[src/rtl/pds_responder_if.sv]
// Mac SE PDS 68000-style bus bundle between a cycle initiator (master) and a target (slave).
interface pds_responder_if;
  logic        pdsASn;
  logic        pdsUDSn;
  logic        pdsLDSn;
  logic        pdsRnW;
  logic [23:1] pdsA;
  logic [15:0] pdsDIN;
  logic [15:0] pdsDOUT;
  logic        pdsDOE;
  logic        pdsDTACKn;

  modport master (
    output pdsASn, pdsUDSn, pdsLDSn, pdsRnW, pdsA, pdsDIN,
    input  pdsDOUT, pdsDOE, pdsDTACKn
  );

  modport slave (
    input  pdsASn, pdsUDSn, pdsLDSn, pdsRnW, pdsA, pdsDIN,
    output pdsDOUT, pdsDOE, pdsDTACKn
  );
endinterface

[src/rtl/pds_responder.sv]
// PDS bus target: decodes a 16-byte register window, inserts C8M wait states and
// terminates with DTACK. Eight 16-bit registers (reg 7 = read-only ID) with byte-lane writes.

module pds_sync #(
  parameter int   STAGES  = 2,
  parameter logic RST_VAL = 1'b1
) (
  input  logic pdsC8M,
  input  logic pdsRESET,
  input  logic d,
  output logic q
);
  logic [STAGES-1:0] syncPipe;

  always_ff @(posedge pdsC8M or posedge pdsRESET)
    if (pdsRESET) syncPipe <= {STAGES{RST_VAL}};
    else          syncPipe <= {syncPipe[STAGES-2:0], d};

  assign q = syncPipe[STAGES-1];
endmodule

module pds_responder #(
  parameter logic [19:0] BASE        = 20'hFC000,
  parameter int          WAIT_STATES = 1,
  parameter logic [15:0] ID_VALUE    = 16'h5E30
) (
  input  logic              pdsC8M,
  input  logic              pdsRESET,
  pds_responder_if.slave    bus,
  output logic [15:0]       ctlOut
);
  localparam int NUM_LANES = 2;
  localparam int VEC_W     = 8;
  localparam logic [2:0] WAIT_INIT = WAIT_STATES[2:0];

  localparam logic [2:0] S_IDLE    = 3'd0;
  localparam logic [2:0] S_DECODE  = 3'd1;
  localparam logic [2:0] S_WAIT    = 3'd2;
  localparam logic [2:0] S_ACK     = 3'd3;
  localparam logic [2:0] S_RELEASE = 3'd4;
  localparam logic [2:0] S_IGNORE  = 3'd5;

  logic [2:0] state, nextState;
  logic [2:0] waitCnt, nextCnt;
  logic [2:0] syncQ;
  logic       sAS, sUDS, sLDS;
  logic       hit, enterAck, wrEn;
  logic [2:0] idx;
  logic [NUM_LANES-1:0] laneWe;
  logic [6:0][NUM_LANES-1:0][VEC_W-1:0] regFile;
  logic [7:0][15:0] rdBank;
  logic [15:0] rdData;
  logic [15:0] doutQ;
  logic        doeQ, dtackNQ;

  // One synchronizer per strobe; address, data and RnW are stable while sAS is low.
  pds_sync uSync[2:0] (
    .pdsC8M   (pdsC8M),
    .pdsRESET (pdsRESET),
    .d        ({bus.pdsASn, bus.pdsUDSn, bus.pdsLDSn}),
    .q        (syncQ)
  );
  assign {sAS, sUDS, sLDS} = syncQ;

  assign idx    = bus.pdsA[3:1];
  assign hit    = (bus.pdsA[23:4] == BASE);
  assign laneWe = {~sUDS, ~sLDS};

  always_comb begin
    nextState = state;
    nextCnt   = waitCnt;
    case (state)
      S_IDLE:
        if (!sAS && (bus.pdsRnW || !sUDS || !sLDS)) nextState = S_DECODE;
      S_DECODE:
        if (sAS) nextState = S_IDLE;
        else if (hit) begin
          nextCnt   = WAIT_INIT;
          nextState = (WAIT_INIT == 3'd0) ? S_ACK : S_WAIT;
        end else nextState = S_IGNORE;
      S_WAIT:
        if (sAS) nextState = S_IDLE;
        else begin
          nextCnt = waitCnt - 3'd1;
          if (waitCnt == 3'd1) nextState = S_ACK;
        end
      S_ACK:     if (sAS) nextState = S_RELEASE;
      S_RELEASE: nextState = S_IDLE;
      S_IGNORE:  if (sAS) nextState = S_IDLE;
      default:   nextState = S_IDLE;
    endcase
  end

  // The single ACK-entry edge is both the write commit and the read-data capture point.
  assign enterAck = (nextState == S_ACK) && (state != S_ACK);
  assign wrEn     = enterAck && !bus.pdsRnW && (idx != 3'd7);

  assign rdBank = {ID_VALUE, regFile};
  assign rdData = rdBank[idx];

  always_ff @(posedge pdsC8M or posedge pdsRESET)
    if (pdsRESET) begin
      state   <= S_IDLE;
      waitCnt <= 3'd0;
      dtackNQ <= 1'b1;
      doeQ    <= 1'b0;
      doutQ   <= 16'h0000;
    end else begin
      state   <= nextState;
      waitCnt <= nextCnt;
      dtackNQ <= (nextState != S_ACK);
      if (enterAck)                doeQ <= bus.pdsRnW;
      else if (nextState != S_ACK) doeQ <= 1'b0;
      if (enterAck)                doutQ <= rdData;
    end

  always_ff @(posedge pdsC8M or posedge pdsRESET)
    if (pdsRESET) regFile <= '0;
    else
      for (int r = 0; r < 7; r++)
        for (int l = 0; l < NUM_LANES; l++)
          if (wrEn && idx == 3'(r) && laneWe[l])
            regFile[r][l] <= bus.pdsDIN[l*VEC_W +: VEC_W];

  assign bus.pdsDTACKn = dtackNQ;
  assign bus.pdsDOE    = doeQ;
  assign bus.pdsDOUT   = doutQ;
  assign ctlOut        = regFile[0];
endmodule
[src/flat_wrapper.sv]
// flat-port wrapper written by rule: the top's interface ports become plain ports
module pds_responder_flat 
#(
  parameter logic [19:0] BASE        = 20'hFC000,
  parameter int          WAIT_STATES = 1,
  parameter logic [15:0] ID_VALUE    = 16'h5E30
)
  (pdsC8M, pdsRESET, ctlOut, bus_pdsASn, bus_pdsUDSn, bus_pdsLDSn, bus_pdsRnW, bus_pdsA, bus_pdsDIN, bus_pdsDOUT, bus_pdsDOE, bus_pdsDTACKn);
  pds_responder_if bus_i ();
  input  logic pdsC8M;
  input  logic pdsRESET;
  output logic [15:0] ctlOut;
  input wire logic [$bits(bus_i.pdsASn)-1:0] bus_pdsASn;
  input wire logic [$bits(bus_i.pdsUDSn)-1:0] bus_pdsUDSn;
  input wire logic [$bits(bus_i.pdsLDSn)-1:0] bus_pdsLDSn;
  input wire logic [$bits(bus_i.pdsRnW)-1:0] bus_pdsRnW;
  input wire logic [$bits(bus_i.pdsA)-1:0] bus_pdsA;
  input wire logic [$bits(bus_i.pdsDIN)-1:0] bus_pdsDIN;
  output wire logic [$bits(bus_i.pdsDOUT)-1:0] bus_pdsDOUT;
  output wire logic [$bits(bus_i.pdsDOE)-1:0] bus_pdsDOE;
  output wire logic [$bits(bus_i.pdsDTACKn)-1:0] bus_pdsDTACKn;
  assign bus_i.pdsASn = bus_pdsASn;
  assign bus_i.pdsUDSn = bus_pdsUDSn;
  assign bus_i.pdsLDSn = bus_pdsLDSn;
  assign bus_i.pdsRnW = bus_pdsRnW;
  assign bus_i.pdsA = bus_pdsA;
  assign bus_i.pdsDIN = bus_pdsDIN;
  assign bus_pdsDOUT = bus_i.pdsDOUT;
  assign bus_pdsDOE = bus_i.pdsDOE;
  assign bus_pdsDTACKn = bus_i.pdsDTACKn;
  pds_responder #(.BASE(BASE), .WAIT_STATES(WAIT_STATES), .ID_VALUE(ID_VALUE)) u_core (.pdsC8M(pdsC8M), .pdsRESET(pdsRESET), .bus(bus_i), .ctlOut(ctlOut));
endmodule
[config.mk]
export PLATFORM = ihp-sg13g2
export DESIGN_NAME = pds_responder_flat
export DESIGN_NICKNAME = d
export VERILOG_FILES = /design/src/rtl/pds_responder_if.sv /design/src/rtl/pds_responder.sv /design/src/flat_wrapper.sv
export SDC_FILE = /design/constraint.sdc
export NUM_CORES = 1
export LEC_CHECK = 0
export BUFFER_PORTS_ARGS = -buffer_cell sg13g2_buf_4
export CAP_MARGIN = 20
export CORE_MARGIN = 20
export CORE_UTILIZATION = 60
export CTS_BUF_LIST = sg13g2_buf_16
export DETAILED_ROUTE_END_ITERATION = 10
export PLACE_DENSITY = 0.9
export SKIP_CTS_REPAIR_TIMING = 1
export SLEW_MARGIN = 20
export SYNTH_ARGS = -nofsm -noshare
export SYNTH_HDL_FRONTEND = slang
export SYNTH_HIERARCHICAL = 1
export SYNTH_SLANG_ARGS = --single-unit
export TNS_END_PERCENT = 100
[constraint.sdc]
create_clock -name pdsC8M -period 5.3 [get_ports pdsC8M]
set_input_delay 1.06 -clock pdsC8M [delete_from_list [all_inputs] [get_ports pdsC8M]]
set_output_delay 1.06 -clock pdsC8M [all_outputs]
set_load 0.01 [all_outputs]
==> results of run 1 <==
-- flip-flops by register name, indices dropped and copies added (netlist names) --
register,cells
u_core/rdBank,96
u_core/state,3
u_core/waitCnt,3
u_core/uSync/syncPipe,6
u_core/bus.pdsDOUT,16
u_core/ctlOut,16
u_core/bus.pdsDOE,1
u_core/bus.pdsDTACKn,1
-- critical path: cells and delay by family --
family	cells	cell delay, ns
buf+inv	7	1.47
-- placed cells by master (no fill, tap or decap), types with 10 or more instances in the layout --
| cell | netlist | layout |
|---|---|---|
| mux2_1 | 144 | 144 |
| dfrbpq_1 | 142 | 142 |
| buf_4 | 16 | 78 |
| buf_16 | 0 | 49 |
| buf_1 | 37 | 40 |
| nor2_1 | 24 | 24 |
| inv_1 | 7 | 21 |
| o21ai_1 | 19 | 19 |
| mux4_1 | 16 | 16 |
| nand2b_1 | 14 | 14 |
| a21oi_1 | 11 | 11 |
| a22oi_1 | 10 | 10 |
-- metrics by stage --
stage	cell area, sq um	power [uW]
6_report	15200	3391
5_1_grt	15200	3449
4_1_cts	15200	3390
3_5_place_dp	12900	1571
3_3_place_gp	12900	1567
2_1_floorplan	12090	1543
-- power groups by stage --
| stage | sequential [uW] | clock (uW) | combinational [uW] |
|---|---|---|---|
| after floorplan | 1480 | 0 | 62.0 |
| after global placement | 1480 | 0 | 91.4 |
| after detailed placement | 1480 | 0 | 94.3 |
| after CTS | 1470 | 1830 | 98.3 |
| after global routing | 1470 | 1880 | 106 |
| final | 1470 | 1820 | 99.1 |
-- how the worst max path moves through the flow --
stage                         from           endpoint  slack [ns]
after floorplan           pdsRESET  u_core/bus.pdsDOE        1.71
after global routing      pdsRESET  u_core/rdBank[26]        2.78
after detailed placement  pdsRESET  u_core/rdBank[58]        2.67
final                     pdsRESET  u_core/rdBank[58]        2.86
after global placement    pdsRESET  u_core/ctlOut[10]        2.78
after CTS                 pdsRESET  u_core/rdBank[26]        2.90
-- per-layer routing --
metal	up-vias	GRT usage [%]	wire length, um
Metal2	2266	26.88	13110
Metal3	204	15.27	10360
Metal5	-	0	0
Metal4	0	0.5136	1586
Metal1	2138	-	-
-- logic make-up (layout without fill, tap and decap cells) --
logic type	after synthesis	after routing	synth area share, %
buffers and inverters	80	197	5.941
flip-flops	142	142	57.52
AO/OA/AOI/OAI	40	40	3.147
AND/OR/NAND/NOR	89	89	6.751
multiplexers	160	160	26.64
-- cell type report --
| class | count | area (sq um) |
|---|---|---|
| clock buffers | 49 | 2223 |
| repair buffers | 118 | 1422 |
| fillers | 572 | 4068 |
| flip-flops and latches | 142 | 6956 |
| multi-input cells | 289 | 4420 |
| inverters | 16 | 103.4 |
| clock inverters | 14 | 76.20 |
==> impl_results.md, run 1 <==
- Status: finished, violations left
- Violated checks: fanout limit
- Share of cells above drive strength 1: 22.29%
- Fin Hold WS: 0.1928 ns
- DR vias/cell: 7.338
- Max cap viols: 0
- Global Route Usage Sum: 10.31%
- Setup_tns: 0 ns
- CTS buffer count: 49
- Crit-path most repeated cell: buf_1
- Remaining Overflow, GRT: 0
- Clock Latency Late Sink: 0.29 ns
- Number of remaining DRC errors: 0
- Area grow syn2layout: 25.68%
- Pre-CTS WS: 2.673 ns
- YS warnings: 7
- Max-fanout violation count: 1
- DP HPWL: 15130 um
- Final wirelength: 25060 um
- H-tree Lvls: 5
- Worst reg2reg path startpoint: u_core/state[2]
- Syn Nets: 556
- Critical-path top delay cell: buf_1
- Crit-path max FO: 8
- CP endpoint kind: async pin
- Max-slew headroom: 64.42%
- Post-placement cell count: 565
- Data arrival, critical path: 2.54 ns
- Final core utilization: 78.89%
- Avg Inst Size Synth: 23.67 sq um
- P_sw: 536.2 uW
- Setup CP Type: input pin to async pin
- Share of the synthesized area in the top cell type: 57.52%
- Nets: 661
- Deepest clock path buffer count: 3
- R2R depth: 5
- DRT iter0 DRCs: 275
- GPL Wtd Cong: 0.5589
- Hold depth: 0
- Detail Route Antenna Nets: 0
- Vias in the first global route: 4829
- Int Pwr: 2854 uW
- RSZ-0062 raised after global routing: false
- Sequential element share of the synthesized area: 57.52%
- IO Count: 79
- Max VDD drop: 1.476 mV
- First-pass GRT wire length: 38230 um
- Die Wd: 182.0 um
- Shortest clock period the worst path allows after layout: 2.442 ns
- Final Hold Viols: 0
- Pin slew with the least headroom to its limit: 0.8922 ns
- PortBufs: 78
- Clock skew: 0.01517 ns
- Main synth FF type: dfrbpq_1
- Hold Path End: u_core/uSync[2]/syncPipe[1]
- Startpoint Class: input pin
- Via count: 4608
- Static leakage: 0.4275 uW
- Fmax: 409.5 MHz
- Syn Std Cell Area: 12090 sq um
- CTS tree: done
- Synth Register Bits: 142
- Final Cycle Share: 46.07%
- N_taps: 0
- Synth top area cells: dfrbpq_1 (58%), mux2_1 (22%), mux4_1 (5.0%)
- Hold_sp: u_core/uSync[2]/syncPipe[0]
- Clk slew on worst S/H paths: 0.02 ns
- Seq pwr share: 43.3%
- DIE AREA: 33120 sq um
- Largest net degree at the start of global routing: 17
- Max Slew Vio Count: 0
- Sw frac: 15.81%
- FP Rows: 36
- Fin cells: 628
- Final setup margin: 2.858 ns
- Initial antenna violation count: 0
- Critical-path cell list: buf_4, inv_1, buf_1, buf_1, buf_1, buf_1, buf_1
- Final setup violation count: 0
- Worst path max stage delay: 0.28 ns
- Die Ht: 182.0 um
- DR WL/cell: 39.90 um
- Critical R2R Capture: u_core/bus.pdsDOUT[0]
- Clock network fraction of design power: 53.8%
- Sink Count: 142
- PD cells: 223.0 nW/um^2
- Comb power frac: 2.9%
- Cells after Synth: 511
- CTS Root Cell: buf_16
- Min-Delay Path Class: flop to flop
- Cell accounting for the most synthesized area: dfrbpq_1
- Post-synth cell types: 28
- Antenna cells: 0
- Initial core utilization: 62.77%
- R2r setup slk: 3.49 ns
- First-pass DRT Iterations: 5
- Synth top cells by count: mux2_1 (144), dfrbpq_1 (142), buf_1 (37), nor2_1 (24), o21ai_1 (19)
- Critical Path RT: 5.40 ns
- Core area: 19270 sq um
- Count leader, synth: mux2_1
(Power assumes the default switching activity.)
==> inputs of run 2 (changes only) <==
--- a/config.mk
+++ b/config.mk
@@ -5,13 +5,14 @@
 export SDC_FILE = /design/constraint.sdc
 export NUM_CORES = 1
 export LEC_CHECK = 0
+export ABC_AREA = 1
 export BUFFER_PORTS_ARGS = -buffer_cell sg13g2_buf_4
 export CAP_MARGIN = 20
 export CORE_MARGIN = 20
-export CORE_UTILIZATION = 60
+export CORE_UTILIZATION = 53
 export CTS_BUF_LIST = sg13g2_buf_16
 export DETAILED_ROUTE_END_ITERATION = 10
-export PLACE_DENSITY = 0.9
+export PLACE_DENSITY = 0.84
 export SKIP_CTS_REPAIR_TIMING = 1
 export SLEW_MARGIN = 20
 export SYNTH_ARGS = -nofsm -noshare
==> constraint.sdc (replaced) <==
create_clock -name pdsC8M -period 2.1 [get_ports pdsC8M]
set_input_delay 0.42 -clock pdsC8M [delete_from_list [all_inputs] [get_ports pdsC8M]]
set_output_delay 0.42 -clock pdsC8M [all_outputs]
set_load 0.01 [all_outputs]
==> impl_results.md, run 2 <==
- Status: finished, violations left
- Violated checks: fanout limit
- GPL Wtd Cong: 0.5626 (+0.66%)
- Deepest clock path buffer count: 3 (unchanged)
- First-pass GRT wire length: 41400 um (+8.3%)
- Setup_tns: 0 ns (unchanged)
- Synth top cells by count: nand2_1 (231), dfrbpq_1 (142), o21ai_1 (82), nand4_1 (64), inv_1 (43)
- Clock skew: 0.007117 ns (-0.008049 ns)
- Max-slew headroom: 83.77% (+19 points)
- Final setup margin: 0.3637 ns (-2.494 ns)
- Antenna cells: 0 (unchanged)
- Max cap viols: 0 (unchanged)
- Synth Register Bits: 142 (unchanged)
- CP delay by family, top: simple AND/OR/NAND/NOR gates
- Die Ht: 194.5 um (+6.9%)
- IO Count: 79 (unchanged)
- Fin Hold WS: 0.1944 ns (+0.001601 ns)
- H-tree Lvls: 5 (unchanged)
- CTS buffer count: 49 (unchanged)
- RSZ-0062 raised after global routing: false
- Synth top area cells: dfrbpq_1 (55%), nand2_1 (13%), o21ai_1 (5.9%)
- Cells after Synth: 775 (+52%)
- Sink Count: 142 (unchanged)
- Commonest non-fill, non-tap cell in the layout: nand2_1
- Crit-path max FO: 8 (unchanged)
- DP HPWL: 18910 um (+25%)
- CP Depth: 8 (+1)
- Final wirelength: 26470 um (+5.7%)
- Share of the synthesized area in the top cell type: 54.96% (-2.6 points)
- Max reg flops: 96 (unchanged)
- Shortest clock period the worst path allows after layout: 1.736 ns
- Critical-path top delay cell: nor4_2
- Max-fanout violation count: 1 (unchanged)
- CTS Root Cell: buf_16
- First-pass DRT Iterations: 5 (unchanged)
- Final Hold Viols: 0 (unchanged)
- PortBufs: 78 (unchanged)
- DIE AREA: 37840 sq um (+14%)
- Final setup violation count: 0 (unchanged)
- Final Cycle Share: 82.68%
- Data arrival, critical path: 1.89 ns (-0.65 ns)
- DRT iter0 DRCs: 391 (+42%)
- Count leader, synth: nand2_1
- CTS tree: done
- Tot Pwr: 8414 uW (+150%)
- Startpoint Class: flop
- Global Route Usage Sum: 9.324% (-0.98 points)
- N_taps: 0 (unchanged)
- Nets: 970 (+47%)
- Max Slew Vio Count: 0 (unchanged)
- Critical-path cell list: nor2_2, nand3_1, nor4_2, buf_2, buf_2, buf_1, nand4_1, nand2_1
- Critical Path RT: 2.26 ns (-3.14 ns)
- Clock Latency Late Sink: 0.28 ns (about the same)
- Syn Std Cell Area: 12660 sq um (+4.7%)
- Initial core utilization: 54.33% (-8.4 points)
- Die Wd: 194.5 um (+6.9%)
- DR WL/cell: 28.25 um (-29%)
- Largest net degree at the start of global routing: 17 (unchanged)
- Hold depth: 0 (unchanged)
- FP Rows: 40 (+11%)
- R2r setup slk: 0.36 ns (-3.13 ns)
- Number of remaining DRC errors: 0 (unchanged)
- CP endpoint kind: flop
- Clk slew on worst S/H paths: 0.02 ns (about the same)
- PD cells: 533.5 nW/um^2 (+140%)
- Worst path max stage delay: 0.37 ns (+0.09 ns)
- CP bufs+invs: 3 (-4)
- Fillers: 1009 (+76%)
- Setup CP Type: flop to flop
- R2R depth: 8 (+3)
- Fmax: 575.9 MHz
- Max VDD drop: 12.41 mV (+740%)
- Crit-path most repeated cell: buf_2
- Detail Route Antenna Nets: 0 (unchanged)
- Pre-CTS WS: 0.3652 ns (-2.308 ns)
- Pin slew with the least headroom to its limit: 0.4069 ns (-0.4853 ns)
- Min-Delay Path Class: flop to flop
- Share of cells above drive strength 1: 15.90% (-6.4 points)
- Initial antenna violation count: 0 (unchanged)
- DR vias/cell: 6.531 (-11%)
- Post-synth cell types: 28 (unchanged)
- Syn Nets: 820 (+47%)
- Remaining Overflow, GRT: 0 (unchanged)
- Vias in the first global route: 6061 (+26%)
- Sequential element share of the synthesized area: 54.96% (-2.6 points)
- Static leakage: 0.6157 uW (+44%)
- YS warnings: 7 (unchanged)
- Avg Inst Size Synth: 16.33 sq um (-31%)
- Main synth FF type: dfrbpq_1
- Core area: 23300 sq um (+21%)
- Area grow syn2layout: 24.61%
- Cell accounting for the most synthesized area: dfrbpq_1
- Commonest non-fill, non-tap cells in the layout: nand2_1 (231), dfrbpq_1 (142), buf_1 (92), o21ai_1 (82), buf_4 (79)
- Via count: 6120 (+33%)
## run 2: cell count changes after synthesis, sizes merged, moves of 6 or more
cell    previous run  this run
buf               64        74
inv               16        55
nand4              3        64
mux4              16         0
nand2b            15         5
a22oi             10        24
nor2b              5        13
nand2              9       232
nand3              9        30
mux2             144         0
o21ai             19        82
a21oi             11        19
nor2              24        18
## run 2: worst paths after layout
check	startpoint	endpoint
max	u_core/state[0]	u_core/rdBank[21]
min in group asynchronous	pdsRESET	u_core/uSync[2]/syncPipe[1]
max in group asynchronous	pdsRESET	u_core/rdBank[50]
min reg2reg	u_core/uSync[0]/syncPipe[0]	u_core/uSync[0]/syncPipe[1]
max reg2reg	u_core/state[0]	u_core/rdBank[21]
min	u_core/uSync[0]/syncPipe[0]	u_core/uSync[0]/syncPipe[1]
## run 2: kinds of logic after synthesis
| logic type | synth area share (%) |
|---|---|
| AO/OA/AOI/OAI | 9.913 |
| AND/OR/NAND/NOR | 24.40 |
| XOR/XNOR | 0.1147 |
| buffers and inverters | 10.61 |
| flip-flops | 54.96 |
## run 2: worst register-to-register path: stages (launching register included)
cell and delay (ns):
dfrbpq_1 0.19, nor2_2 0.08, nand3_1 0.20, nor4_2 0.37
buf_2 0.22, buf_2 0.15, buf_1 0.18, nand4_1 0.14
nand2_1 0.06
## run 2: cell type report
type / instances / area [sq um] / area share [%]
clock inverters: 14 / 76.20 / 0.4831
flip-flops and latches: 142 / 6956 / 44.10
multi-input cells: 504 / 4358 / 27.63
clock buffers: 49 / 2223 / 14.09
inverters: 55 / 326.6 / 2.071
repair buffers: 173 / 1833 / 11.62
## run 2: routing by layer
| layer | global-route usage [%] | vias up | routed length (um) |
|---|---|---|---|
| Metal1 | - | 3022 | - |
| Metal2 | 22.02 | 2855 | 12600 |
| Metal3 | 15.84 | 243 | 12670 |
| Metal4 | 0.09304 | 0 | 1202 |
| Metal5 | 0 | - | 0 |
## run 2: where the power goes
group / total [uW] / switching, uW / internal (uW)
clock network: 4550 / 1160 / 3390
logic: 228 / 153 / 74.8
registers: 3630 / 4.79 / 3630
total: 8410 / 1320 / 7100
## run 2: per-stage QoR
step | area [sq um] | instances | util (%)
final | 15770 | 937 | 67.70
after detailed placement | 13470 | 874 | 57.83
after global routing | 15770 | 937 | 67.70
after CTS | 15770 | 937 | 67.70
after global placement | 13470 | 874 | 57.83
after floorplan | 12660 | 775 | -
==> inputs of run 3 (changes only) <==
--- a/config.mk
+++ b/config.mk
@@ -5,14 +5,14 @@
 export SDC_FILE = /design/constraint.sdc
 export NUM_CORES = 1
 export LEC_CHECK = 0
-export ABC_AREA = 1
+export ABC_AREA = 0
 export BUFFER_PORTS_ARGS = -buffer_cell sg13g2_buf_4
 export CAP_MARGIN = 20
 export CORE_MARGIN = 20
-export CORE_UTILIZATION = 53
+export CORE_UTILIZATION = 52
 export CTS_BUF_LIST = sg13g2_buf_16
 export DETAILED_ROUTE_END_ITERATION = 10
-export PLACE_DENSITY = 0.84
+export PLACE_DENSITY = 0.83
 export SKIP_CTS_REPAIR_TIMING = 1
 export SLEW_MARGIN = 20
 export SYNTH_ARGS = -nofsm -noshare
==> constraint.sdc (replaced) <==
create_clock -name pdsC8M -period 1.4 [get_ports pdsC8M]
set_input_delay 0.28 -clock pdsC8M [delete_from_list [all_inputs] [get_ports pdsC8M]]
set_output_delay 0.28 -clock pdsC8M [all_outputs]
set_load 0.01 [all_outputs]
==> impl_results.md, run 3 (same netlist as run 1, synthesis figures left out) <==
- Nets: 689 (-29%)
- P_sw: 2008 uW (+53%)
- Data arrival, critical path: 1.49 ns (-0.40 ns)
- Final wirelength: 24820 um (-6.2%)
- Metal4 Use GR: 0.1824% (+0.089 points)
- CTS buffer count: 49 (unchanged)
- Startpoint Class: flop
- GRT Max-Usage Layer: Metal2
- DIE AREA: 37060 sq um (-2.1%)
- Max VDD drop: 21.11 mV (+70%)
- RSZ-0062 raised after global routing: false
- Static leakage: 0.5978 uW (-2.9%)
- Max Slew Vio Count: 0 (unchanged)
- Final Hold Viols: 0 (unchanged)
- Area of the multi-input gates: 4431 sq um (+1.7%)
- Initial antenna violation count: 0 (unchanged)
- Seq pwr share: 43.3% (about the same)
- Shortest clock period the worst path allows after layout: 1.331 ns (-0.4050 ns)
- Largest net degree at the start of global routing: 17 (unchanged)
- Setup_tns: 0 ns (unchanged)
- Worst path max stage delay: 0.25 ns (-0.12 ns)
- Grt Metal2 use: 23.44% (+1.4 points)
- PD cells: 824.7 nW/um^2 (+55%)
- First-pass GRT wire length: 37380 um (-9.7%)
- Int Pwr: 10820 uW (+52%)
- Share of cells above drive strength 1: 26.52% (+11 points)
- Critical-path cell list: nand2b_1, nor3_2, nand4_1, buf_2, mux2_1
- Core area: 22430 sq um (-3.7%)
- Vias in the first global route: 4837 (-20%)
- Max reg flops: 96 (unchanged)
- Violated checks: fanout limit
- Clk slew on worst S/H paths: 0.02 ns (about the same)
- Die Ht: 192.5 um (-1.0%)
- CTS Root Cell: buf_16
- First-pass DRT Iterations: 5 (unchanged)
- Max-fanout violation count: 1 (unchanged)
- Fillers: 850 (-16%)
- Initial core utilization: 53.92% (-0.41 points)
- DR WL/cell: 37.84 um (+34%)
- Clock Latency Late Sink: 0.29 ns (about the same)
- Setup CP Type: flop to flop
- Crit-path max FO: 8 (unchanged)
- IO Count: 79 (unchanged)
- DRT iter0 DRCs: 297 (-24%)
- PortBufs: 78 (unchanged)
- Max-slew headroom: 87.34% (+3.6 points)
- Die Wd: 192.5 um (-1.0%)
- Sw frac: 15.66% (about the same)
- Global Route Usage Sum: 9.070% (-0.25 points)
- CP endpoint kind: flop
- Sink Count: 142 (unchanged)
- GPL Wtd Cong: 0.5407 (-3.9%)
- Comb power frac: 3.1% (+0.4 points)
- Commonest non-fill, non-tap cells in the layout: mux2_1 (144), dfrbpq_1 (142), buf_4 (81), buf_16 (49), buf_1 (36)
- Deepest clock path buffer count: 3 (unchanged)
- Commonest non-fill, non-tap cell in the layout: mux2_1
- Status: finished, violations left
- DP HPWL: 15340 um (-19%)
- Metal3 GRT Util: 13.78% (-2.1 points)
- DR vias/cell: 6.985 (+6.9%)
- Pin slew with the least headroom to its limit: 0.3175 ns (-0.08940 ns)
- Final Cycle Share: 95.09% (+12 points)
- Number of remaining DRC errors: 0 (unchanged)
- Min-Delay Path Class: input pin to flop
- Via count: 4582 (-25%)
- Area grow syn2layout: 28.59%
- Final setup violation count: 0 (unchanged)
- Clock network fraction of design power: 53.6% (-0.5 points)
- N_taps: 0 (unchanged)
- FP Rows: 39 (-2.5%)
- Antenna cells: 0 (unchanged)
- Register Area: 6956 sq um (unchanged)
- Remaining Overflow, GRT: 0 (unchanged)
- Max cap viols: 0 (unchanged)
- Fin Hold WS: 0.1176 ns (-0.07674 ns)
- H-tree Lvls: 5 (unchanged)
- Fmax: 751.2 MHz (+30%)
- Critical Path RT: 1.56 ns (-0.70 ns)
- Clock skew: 0.01191 ns (+0.004792 ns)
- Detail Route Antenna Nets: 0 (unchanged)
- Critical-path top delay cell: nor3_2
- CTS tree: done
==> run 3: cell types whose count changed in the layout (fill, tap and decap cells not counted), sizes merged, moves of 10 or more <==
cell / change
mux2: +144
buf: -27
nand2: -223
mux4: +16
inv: -39
o21ai: -63
nand4: -61
nand2b: +10
a22oi: -14
nand3: -21
==> run 3: path summary, 6_finish.rpt <==
path,start,endpoint,slack (ns),cells past startpoint
max in group asynchronous,pdsRESET,u_core/rdBank[52],0.58,5
min in group asynchronous,pdsRESET,u_core/uSync[0]/syncPipe[1],0.22,2
min reg2reg,u_core/uSync[0]/syncPipe[0],u_core/uSync[0]/syncPipe[1],0.19,0
min,bus_pdsLDSn,u_core/uSync[0]/syncPipe[0],0.12,2
max,u_core/state[2],u_core/rdBank[51],0.07,5
max reg2reg,u_core/state[2],u_core/rdBank[51],0.07,5
==> run 3: area by class of cell <==
class	count	share of cell area, %
flip-flops and latches	142	44.73
inverters	16	0.7000
clock inverters	14	0.4900
multi-input cells	289	28.49
clock buffers	49	14.29
repair buffers	146	11.30
==> run 3: worst max-delay path: cells and delay by family, from the launching register on <==
kind                   cells  cell delay, ns
buffers and inverters      1            0.21
DFF                        1            0.18
muxes                      1            0.16
and+or+nand+nor            3            0.65
==> run 3: power groups by stage <==
stage	registers, uW	clock network (uW)	logic [uW]
6_report	5560	6880	392
2_1_floorplan	5580	0	235
5_1_grt	5560	7080	416
3_5_place_dp	5590	0	376
3_3_place_gp	5590	0	365
4_1_cts	5560	6890	389
==> run 3: through the flow <==
stage                     util [%]  std cells  power (uW)  setup WS [ns]  area, sq um
final                        69.34        656       12830        0.06875        15550
after global routing         69.34        656       13060        0.01389        15550
after CTS                    69.29        656       12830        0.07459        15540
after detailed placement     59.04        593        5967         0.1091        13240
after global placement       59.01        592        5954         0.1410        13240
after floorplan                  -        511        5817         0.2496        12100
==> run 3: layer usage <==
metal,wire length [um],share of wire [%]
Metal2,13150,53
Metal4,982,4.0
Metal5,30,0.12
Metal3,10660,43
